==> src/rtl/serial_adder_ctrl.sv <==
// serial_adder_ctrl -- bit-serial adder controller around a single full adder.
//
// Purpose:
//   Adds two WIDTH-bit unsigned operands plus a carry-in, one bit per clock,
//   through one full_adder cell. The running carry lives in a flip-flop and
//   the result is assembled in a shift register. A start/done handshake
//   frames each add.
//
// Ports:
//   clk    in   rising-edge clock
//   rst    in   synchronous active-high reset
//   start  in   request; accepted only in IDLE or in the DONE cycle
//   a, b   in   WIDTH-bit operands, captured on the accepting edge
//   cin    in   carry-in, captured on the accepting edge
//   busy   out  high while bits are being processed
//   done   out  one-cycle pulse when sum/cout are updated
//   sum    out  registered WIDTH-bit result, held until the next completion
//   cout   out  registered final carry, held with sum

module full_adder (
  input  logic x,
  input  logic y,
  input  logic d,
  output logic sum,
  output logic cout
);
  assign sum  = x ^ y ^ d;
  assign cout = (x & y) | (d & (x ^ y));
endmodule

module serial_adder_ctrl #(
  parameter int WIDTH = 8
) (
  input  logic             clk,
  input  logic             rst,
  input  logic             start,
  input  logic [WIDTH-1:0] a,
  input  logic [WIDTH-1:0] b,
  input  logic             cin,
  output logic             busy,
  output logic             done,
  output logic [WIDTH-1:0] sum,
  output logic             cout
);

  localparam int CW = $clog2(WIDTH);

  localparam logic [1:0] IDLE = 2'd0;
  localparam logic [1:0] RUN  = 2'd1;
  localparam logic [1:0] DONE = 2'd2;

  localparam logic [CW-1:0] LAST_BIT = CW'(WIDTH - 1);

  logic [1:0]       state_reg;
  logic [WIDTH-1:0] sha_reg;
  logic [WIDTH-1:0] shb_reg;
  logic [WIDTH-1:0] shs_reg;
  logic             carry_reg;
  logic [CW-1:0]    cnt_reg;
  logic [WIDTH-1:0] sum_reg;
  logic             cout_reg;

  logic fa_sum;
  logic fa_cout;
  logic load;

  // The single adder cell sees the current LSBs and the carry flop.
  full_adder u_fa (
    .x    (sha_reg[0]),
    .y    (shb_reg[0]),
    .d    (carry_reg),
    .sum  (fa_sum),
    .cout (fa_cout)
  );

  // start is only honoured when no add is in flight; the DONE cycle counts
  // as free so back-to-back adds lose no extra cycle.
  assign load = start && ((state_reg == IDLE) || (state_reg == DONE));

  always_ff @(posedge clk) begin
    if (rst) begin
      state_reg <= IDLE;
      sha_reg   <= '0;
      shb_reg   <= '0;
      shs_reg   <= '0;
      carry_reg <= 1'b0;
      cnt_reg   <= '0;
      sum_reg   <= '0;
      cout_reg  <= 1'b0;
    end else if (load) begin
      sha_reg   <= a;
      shb_reg   <= b;
      shs_reg   <= '0;
      carry_reg <= cin;
      cnt_reg   <= '0;
      state_reg <= RUN;
    end else begin
      case (state_reg)
        RUN: begin
          carry_reg <= fa_cout;
          // Result bits enter at the top so after WIDTH shifts the first
          // (least significant) bit has reached position 0.
          shs_reg   <= {fa_sum, shs_reg[WIDTH-1:1]};
          sha_reg   <= {1'b0, sha_reg[WIDTH-1:1]};
          shb_reg   <= {1'b0, shb_reg[WIDTH-1:1]};
          cnt_reg   <= cnt_reg + 1'b1;
          if (cnt_reg == LAST_BIT) begin
            sum_reg   <= {fa_sum, shs_reg[WIDTH-1:1]};
            cout_reg  <= fa_cout;
            state_reg <= DONE;
          end
        end
        DONE:    state_reg <= IDLE;
        default: state_reg <= IDLE;
      endcase
    end
  end

  assign busy = (state_reg == RUN);
  assign done = (state_reg == DONE);
  assign sum  = sum_reg;
  assign cout = cout_reg;

endmodule

==> config.mk <==
export PLATFORM = asap7
export DESIGN_NAME = serial_adder_ctrl
export DESIGN_NICKNAME = d
export VERILOG_FILES = /design/src/rtl/serial_adder_ctrl.sv
export SDC_FILE = /design/constraint.sdc
export NUM_CORES = 1
export LEC_CHECK = 0
export BUFFER_PORTS_ARGS = -buffer_cell BUFx2_ASAP7_75t_R
export CAP_MARGIN = 30
export CORE_AREA = 1 1 11 8.2
export CORNER = TC
export CTS_BUF_LIST = BUFx8_ASAP7_75t_R
export DETAILED_ROUTE_END_ITERATION = 16
export DIE_AREA = 0 0 12 9.2
export REMOVE_ABC_BUFFERS = 1
export SYNTH_ARGS = -nofsm -noshare
export SYNTH_HDL_FRONTEND = slang
export SYNTH_SLANG_ARGS = --single-unit
==> constraint.sdc <==
# times in ps, capacitances in fF
create_clock -name clk -period 185 [get_ports clk]
set_input_delay 9.25 -clock clk [delete_from_list [all_inputs] [get_ports clk]]
set_output_delay 9.25 -clock clk [all_outputs]
set_load 2 [all_outputs]
==> flow_metrics.env, run 1 <==
export IMPL_hold_path_class="in2reg"
export IMPL_die_area_um2=110
export IMPL_place_inst=282
export IMPL_ctsLongestPathBuffers=2
export IMPL_via_per_inst=6.44
export IMPL_finalCriticalPeriod_ps=203
export IMPL_finalSetupViolations=30
export IMPL_top_usage_layer="M2"
export IMPL_setup_ws_ps=-17.7
export IMPL_rows=26
export IMPL_wl_per_cell_um=1.61
export IMPL_syn_inst=192
export IMPL_syn_area_um2=26.4
export IMPL_syn_to_final_growth_pct=36.1
export IMPL_holdPathEnd="shb_reg[1]"
export IMPL_hp_start="b[1]"
export IMPL_clk_pin_slew_worst_paths_ps=16
export IMPL_violations="setup timing"
export IMPL_grt_pass1_vias=1877
export IMPL_drt_wl_total_um=499
export IMPL_grt_usage_pct=5.91
export IMPL_max_cap_viol_count=0
export IMPL_ys_seq_elements=38
export IMPL_hold_path_depth=4
export IMPL_cts_root_buf="BUFx8"
export IMPL_synth_top_area_share_pct=41.9
export IMPL_slew_limit_headroom_pct=74.2
export IMPL_cts_sinks=38
export IMPL_grt_util_m4_pct=2.52
export IMPL_fin_skew_ps=2.26
export IMPL_netlist_top_cells_area="DFFHQNx1, AOI211x1, AO32x1"
export IMPL_numCtsBuffers=5
export IMPL_rrSetupSlack_ps=-18
export IMPL_die_h_um=9.20
export IMPL_r2r_end="sum[6]"
export IMPL_timing_hold_ws_ps=1.28
export IMPL_rsz0062_at_grt="yes"
export IMPL_synth_avg_cell_area_um2=0.138
export IMPL_fmax_mhz=4930
export IMPL_ir_drop_v=0.00617
export IMPL_place_hpwl_um=351
export IMPL_cts_tree="built"
export IMPL_grt_pass1_wl_um=855
export IMPL_worstSkewPairLatency_ps=47
export IMPL_seq_area_frac_synth_pct=41.9
export IMPL_vias=1995
export IMPL_fp_coreArea_um2=69.8
export IMPL_outcome="complete, but fails checks"
export IMPL_rr_startpoint="state_reg[1]"
export IMPL_critical_path_class="reg2reg"
export IMPL_r2r_cells=5
export IMPL_dieWidth_um=12
export IMPL_final_cells=310
export IMPL_ioPinCount=31
export IMPL_p_leak_nw=35.3
export IMPL_nets=278
export IMPL_io_buffers=30
export IMPL_yosysWarnings=1
export IMPL_grtUsagem3_pct=10.2
export IMPL_firstDrtPassIters=3
export IMPL_tightestPinTransition_ps=82.6
export IMPL_yosysTopAreaCell="DFFHQNx1"
export IMPL_hold_violations=0
export IMPL_power_total_mw=0.573
export IMPL_drt_iter0_drc=55
export IMPL_cp_end_kind="flip-flop"
export IMPL_drc=0
export IMPL_m2_usage_pct=14.1
export IMPL_finalCritPeriodShare_pct=110
export IMPL_start_util_pct=37.9
export IMPL_finalWeightedCongestion=0.503
export IMPL_power_density_mw_per_mm2=15900
export IMPL_grt_max_degree=18
export IMPL_synthDistinctLibCells=25
export IMPL_critPathArrivalTime_ps=236
export IMPL_ctsHtreeMaxLevel=2
export IMPL_layout_drive_gt1_share_pct=43.0
export IMPL_antennaDiodeCount=0
export IMPL_worstPathRequired_ps=219
export IMPL_cp_max_fo=4
export IMPL_maxSlewViolCount=0
export IMPL_worst_setup_path_start_kind="flip-flop"
export IMPL_ant_nets=0
export IMPL_grt_ovfl_total=0
layout by cell type (no fill, tap or decap):
master / instances
INVx1: 28
DFFHQNx1: 38
AO31x2: 1
BUFx6f: 11
AOI21x1: 1
BUFx2: 37
OAI21x1: 2
NOR3x1: 1
NAND2x2: 2
AND3x1: 9
OR3x1: 9
BUFx8: 6
OA21x2: 5
OA31x2: 1
INVx5: 1
OA211x2: 5
AND2x4: 3
AOI211x1: 22
OR5x1: 1
AO32x1: 15
NOR2x1: 2
FAx1: 1
BUFx12f: 7
AO21x1: 7
AND2x2: 7
BUFx4f: 2
BUFx3: 18
INVx2: 5
NAND2x1: 2
AND4x1: 9
logic make-up (layout without fill, tap and decap cells):
kind of cell             after synthesis  after routing  synth area share (%)
AO/OA/AOI/OAI                         59             59                  30.7
adder cells (fa/ha/maj)                1              1                 0.772
buffers and inverters                 49            115                  10.9
flip-flops                            38             38                  41.9
AND/OR/NAND/NOR                       45             45                  15.8
worst max-delay path by stage:
stage,slack (ps),depth (start not counted),start,end
after floorplan,-170,4,state_reg[0],cnt_reg[1]
after global placement,-12,4,state_reg[0],sum[0]
after detailed placement,-13,4,state_reg[0],sum[6]
after CTS,-16,5,state_reg[1],sum[6]
after global routing,-25,5,state_reg[1],sum[4]
final,-18,5,state_reg[1],sum[6]
cell usage after synthesis:
cell type and count:
DFFHQNx1 38, INVx1 30, AOI211x1 22, AO32x1 15
BUFx2 13, AND2x2 10, AND3x1 9, AND4x1 9
OR3x1 9, AO21x1 7, OA211x2 5, OA21x2 5
NAND2x1 4, BUFx3 2, BUFx6f 2, NOR2x1 2
OAI21x1 2, AO31x2 1, AOI21x1 1, FAx1 1
INVx2 1, INVx5 1, NOR3x1 1, OA31x2 1
OR5x1 1
cell type report:
type                       instances  area (um^2)
fill                             358         33.8
multi-input combinational        105         12.8
sequential                        38         11.1
timing repair buffer              75         7.95
inverter                          32         1.52
tap                               52         1.52
clock buffer                       6         1.05
clock inverter                     2        0.102
stage by stage:
step	utilization (%)	worst slack [ps]	TNS (ps)	area, um^2
detailed placement	44.8	-12.9	-221	31.2
finish	51.6	-17.7	-349	36.0
floorplan	-	-170	-4620	25.0
global placement	44.8	-12.0	-178	31.2
CTS	50.8	-16.4	-312	35.5
global route	51.6	-25.0	-521	36.0
worst max-delay path, stage by stage (launching register included):
cell,delay (ps)
DFFHQNx1,57
BUFx3,25
INVx5,8
OR5x1,55
BUFx3,29
AOI211x1,15
routing by layer:
layer | vias to the layer above | routed length [um]
M1 | 812 | -
M2 | 1069 | 241
M3 | 92 | 204
M4 | 22 | 35
M5 | 0 | 17
M6 | 0 | 0
M7 | - | 0
power by group:
part	internal [mW]	switching [mW]	total, mW	leakage [nW]
logic	0.0595	0.0475	0.107	25.4
clock network	0.112	0.0824	0.195	1.51
registers	0.263	0.00834	0.272	8.47
repair_timing:
item | 4_1_cts | 5_1_grt
gates resized for setup | 40 | 4
hold buffers | 9 | 0
hold endpoints to repair | 9 | 0
setup endpoints to repair | 31 | 38
pin swaps | 17 | 6
setup buffers | 9 | 3
(Power assumes the default switching activity.)
==> run 2, diff against run 1 <==
GPL_TIMING_DRIVEN = 0   (was default)
==> flow_metrics.env, run 2 (synthesis results as in run 1) <==
export IMPL_fin_skew_ps=2.79
export IMPL_outcome="complete, but fails checks"
export IMPL_ant_nets=0
export IMPL_maxSlewViolCount=0
export IMPL_power_total_mw=0.571
export IMPL_fp_coreArea_um2=69.8
export IMPL_grt_pass1_vias=1861
export IMPL_fmax_mhz=4650
export IMPL_clk_pin_slew_worst_paths_ps=17
export IMPL_finalCritPeriodShare_pct=116
export IMPL_max_cap_viol_count=0
export IMPL_firstDrtPassIters=4
export IMPL_die_h_um=9.20
export IMPL_layout_common_cells="BUFx2, DFFHQNx1, INVx1"
export IMPL_hp_start="b[1]"
export IMPL_violations="setup timing"
export IMPL_timing_hold_ws_ps=0.660
export IMPL_worstSkewPairLatency_ps=49
export IMPL_via_per_inst=6.50
export IMPL_power_density_mw_per_mm2=16600
export IMPL_grt_usage_pct=5.99
export IMPL_setup_ws_ps=-29.8
export IMPL_finalSetupViolations=40
export IMPL_final_cell_area_um2=34.5
export IMPL_drt_iter0_drc=42
export IMPL_dp_slack_ps=-225
export IMPL_rsz0062_at_grt="yes"
export IMPL_die_area_um2=110
export IMPL_layout_drive_gt1_share_pct=43.9
export IMPL_cp_end_kind="flip-flop"
export IMPL_grt_ovfl_total=0
export IMPL_crit_start="state_reg[1]"
export IMPL_finalSetupTns_ps=-803
export IMPL_drc=0
export IMPL_rows=26
export IMPL_worstPathRequired_ps=216
export IMPL_hold_violations=0
export IMPL_critical_path_class="reg2reg"
export IMPL_ir_drop_v=0.00493
export IMPL_final_common_cell="BUFx2"
export IMPL_nets=273
export IMPL_critPathArrivalTime_ps=246
export IMPL_ctsHtreeMaxLevel=2
export IMPL_tightestPinTransition_ps=106
export IMPL_ctsLongestPathBuffers=2
export IMPL_dpl_instance_area_um2=28.7
export IMPL_grt_util_m4_pct=2.41
export IMPL_cp_max_fo=11
export IMPL_ioPinCount=31
export IMPL_antennaDiodeCount=0
export IMPL_finalWeightedCongestion=0.488
export IMPL_rr_startpoint="state_reg[1]"
export IMPL_grt_pass1_wl_um=855
export IMPL_start_util_pct=37.9
export IMPL_cts_root_buf="BUFx8"
export IMPL_place_inst=257
export IMPL_cts_sinks=38
export IMPL_slew_limit_headroom_pct=67.0
export IMPL_place_hpwl_um=297
export IMPL_final_util_pct=49.4
export IMPL_numCtsBuffers=5
export IMPL_hold_path_class="in2reg"
export IMPL_nFillCells=367
export IMPL_vias=1984
export IMPL_dieWidth_um=12
export IMPL_m2_usage_pct=14.2
export IMPL_final_cells=305
export IMPL_syn_to_final_growth_pct=30.4
export IMPL_grtUsagem3_pct=10.5
export IMPL_grt_max_degree=19
export IMPL_drt_wl_total_um=530
export IMPL_worst_setup_path_start_kind="flip-flop"
export IMPL_p_leak_nw=30.2
export IMPL_io_buffers=30
export IMPL_finalCriticalPeriod_ps=215
export IMPL_cts_tree="built"
export IMPL_wl_per_cell_um=1.74
export IMPL_top_usage_layer="M2"
## run 2: cell count changes in the layout (fill, tap and decap cells not counted), sizes merged
cell / previous run / this run
BUF: 81 / 72
INV: 34 / 36
AND2: 10 / 12
## run 2: final timing paths
| kind | to | slack, ps | depth (start not counted) |
|---|---|---|---|
| min | shb_reg[1] | 0.7 | 4 |
| max | sum[2] | -30 | 4 |
| max reg2reg | sum[2] | -30 | 4 |
| min reg2reg | shs_reg[1] | 57 | 1 |
## run 2: layout make-up
cell class	count	area, um^2	area share (%)
multi-input combinational	107	13.2	38.3
sequential	38	11.1	32.3
timing repair buffer	67	5.82	16.9
inverter	32	1.59	4.61
tap	52	1.52	4.40
clock buffer	5	0.875	2.54
clock inverter	3	0.248	0.719
timing repair inverter	1	0.0875	0.254
## run 2: worst max-delay path, cell delays in order (launching register included)
cell and delay (ps):
DFFHQNx3 80, INVx6 14, OR5x2 57, BUFx6f 25
AOI211x1 17
## run 2: report_power, final
part	switching, mW	total (mW)	internal, mW
clock network	0.0923	0.192	0.0998
logic	0.0488	0.106	0.0577
registers	0.00920	0.272	0.263
total	0.150	0.571	0.421
## run 2: layer usage
layer | share of wire [%] | routed length (um) | vias up
M1 | - | - | 803
M2 | 44 | 231 | 1057
M3 | 43 | 226 | 102
M4 | 10 | 54 | 22
M5 | 3.2 | 17 | 0
M6 | 0 | 0 | 0
M7 | 0 | 0 | -
## run 2: what timing repair did
action | in CTS | in global routing
pin swaps | 11 | 12
gates cloned | 1 | 2
endpoints found under the setup margin | 40 | 40
hold buffers | 10 | 0
gates resized for setup | 23 | 3
setup buffers | 16 | 11
hold endpoints to repair | 10 | 0
==> run 3, diff against run 2 <==
CORE_AREA = 1 1 11.1 8.3   (was 1 1 11 8.2)
DIE_AREA = 0 0 12.1 9.3   (was 0 0 12 9.2)
SYNTH_HIERARCHICAL = 1   (was default)
SYNTH_MINIMUM_KEEP_SIZE = 0   (was default)
==> flow_metrics.env, run 3 <==
export IMPL_cts_sinks=38
export IMPL_cts_tree="built"
export IMPL_finalSetupTns_ps=-1040
export IMPL_power_total_mw=0.570
export IMPL_die_h_um=9.30
export IMPL_syn_area_um2=26.9
export IMPL_slew_limit_headroom_pct=65.3
export IMPL_io_buffers=30
export IMPL_rr_startpoint="state_reg[1]"
export IMPL_fin_skew_ps=2.59
export IMPL_firstDrtPassIters=4
export IMPL_maxSlewViolCount=0
export IMPL_yosysWarnings=33
export IMPL_grt_max_degree=30
export IMPL_rows=26
export IMPL_synthTopCellsByCount="DFFHQNx1, INVx1, AOI211x1, AO32x1"
export IMPL_grt_usage_pct=6.53
export IMPL_finalCriticalPeriod_ps=218
export IMPL_synth_top_area_share_pct=41.2
export IMPL_tightestPinTransition_ps=111
export IMPL_cp_max_fo=8
export IMPL_ys_seq_elements=38
export IMPL_power_density_mw_per_mm2=16100
export IMPL_timing_hold_ws_ps=0.458
export IMPL_finalSetupViolations=40
export IMPL_nets=274
export IMPL_ys_flop_type="DFFHQNx1"
export IMPL_syn_inst=195
export IMPL_cts_root_buf="BUFx8"
export IMPL_critPathArrivalTime_ps=249
export IMPL_wl_per_cell_um=1.93
export IMPL_ctsLongestPathBuffers=2
export IMPL_syn_to_final_growth_pct=31.7
export IMPL_rsz0062_at_grt="yes"
export IMPL_violations="setup timing"
export IMPL_final_common_cell="BUFx2"
export IMPL_start_util_pct=38.2
export IMPL_max_cap_viol_count=0
export IMPL_ioPinCount=31
export IMPL_ant_nets=0
export IMPL_grt_pass1_wl_um=939
export IMPL_clk_pin_slew_worst_paths_ps=17
export IMPL_hold_path_class="in2reg"
export IMPL_numCtsBuffers=5
export IMPL_fmax_mhz=4580
export IMPL_die_area_um2=113
export IMPL_layout_common_cells="BUFx2, DFFHQNx1, INVx1"
export IMPL_worst_setup_path_start_kind="flip-flop"
export IMPL_synthArstFlopShare_pct=0
export IMPL_hp_start="b[3]"
export IMPL_dp_slack_ps=-185
export IMPL_place_hpwl_um=310
export IMPL_fp_coreArea_um2=70.5
export IMPL_crit_start="state_reg[1]"
export IMPL_outcome="complete, but fails checks"
export IMPL_ctsHtreeMaxLevel=2
export IMPL_p_leak_nw=34.3
export IMPL_drt_wl_total_um=591
export IMPL_ir_drop_v=0.00640
export IMPL_worstPathRequired_ps=216
export IMPL_vias=2034
export IMPL_synthDistinctLibCells=29
export IMPL_worstSkewPairLatency_ps=48
export IMPL_cp_end_kind="flip-flop"
export IMPL_seq_area_frac_synth_pct=41.2
export IMPL_finalCritPeriodShare_pct=118
export IMPL_finalWeightedCongestion=0.511
export IMPL_grt_ovfl_total=0
export IMPL_dieWidth_um=12.1
export IMPL_drc=0
export IMPL_antennaDiodeCount=0
export IMPL_via_per_inst=6.65
export IMPL_grt_pass1_vias=1874
export IMPL_drt_iter0_drc=58
export IMPL_critical_path_class="reg2reg"
export IMPL_layout_drive_gt1_share_pct=46.1
export IMPL_synthMostInstantiatedCell="DFFHQNx1"
export IMPL_synth_avg_cell_area_um2=0.138
export IMPL_setup_ws_ps=-33.4
export IMPL_yosysTopAreaCell="DFFHQNx1"
export IMPL_hold_violations=0
export IMPL_netlist_top_cells_area="DFFHQNx1, AOI211x1, AO32x1"
[run 3: cell count changes in the layout (fill, tap and decap cells not counted), sizes merged]
cell    before  now
AOI211      22   19
AND2        12   10
AND3         9    7
AND4         9    7
AND5         0    2
INV         36   38
NOR2         2    4
OA211        5    7
OAI21        2    4
[run 3: worst paths after layout]
check                to  slack (ps)  cells after the start
min          shb_reg[3]         0.5                      4
min reg2reg  shs_reg[1]          57                      1
max          sha_reg[5]         -33                      5
max reg2reg  sha_reg[5]         -33                      5
[run 3: worst max-delay path: stages (launching register included)]
cell and delay [ps]:
DFFHQNx3 84, BUFx6f 30, BUFx12f 20, BUFx12f 18, AO32x1 29, AOI211x1 15
[run 3: what timing repair did]
action                                  CTS  global route
setup buffers                            21             4
cloned                                    5             0
resized for setup                        37            10
hold buffers                             10             0
hold endpoints to repair                 10             0
pin swaps                                15            10
endpoints found under the setup margin   40            40
[run 3: logic make-up (layout without fill, tap and decap cells)]
kind of cell    count (synthesis)  count (layout)  synth area share, %
compound gates                 60              60                 30.0
flops                          38              38                 41.2
buf+inv                        52             110                 12.5
simple gates                   44              45                 15.5
fa+ha+maj                       1               1                0.759
[run 3: report_power, final]
part | internal (mW) | switching [mW]
combinational | 0.0565 | 0.0495
clock | 0.0995 | 0.0918
sequential | 0.263 | 0.00967
total | 0.419 | 0.151
[run 3: stage by stage]
stage	util, %	cells	area (um^2)
after global placement	40.9	259	28.9
after CTS	49.2	303	34.7
after floorplan	-	177	25.2
after global routing	50.2	306	35.4
final	50.2	306	35.4
after detailed placement	40.9	259	28.9
[run 3: layer usage]
metal  track usage (%)  vias to the layer above  routed length (um)
M1                   -                      804                   -
M2                17.9                     1084                 276
M3                10.6                      128                 247
M4                2.03                       18                  55
M5                1.45                        0                  12
M6                   0                        0                   0
M7                   0                        -                   0
[run 3: final cells by class]
cell class                 count  area [um^2]
inverter                      34         1.76
fill                         339         35.1
sequential                    38         11.1
clock buffer                   5        0.875
tap                           52         1.52
multi-input combinational    106         12.9
clock inverter                 3        0.248
timing repair buffer          67         6.88
timing repair inverter         1       0.0875
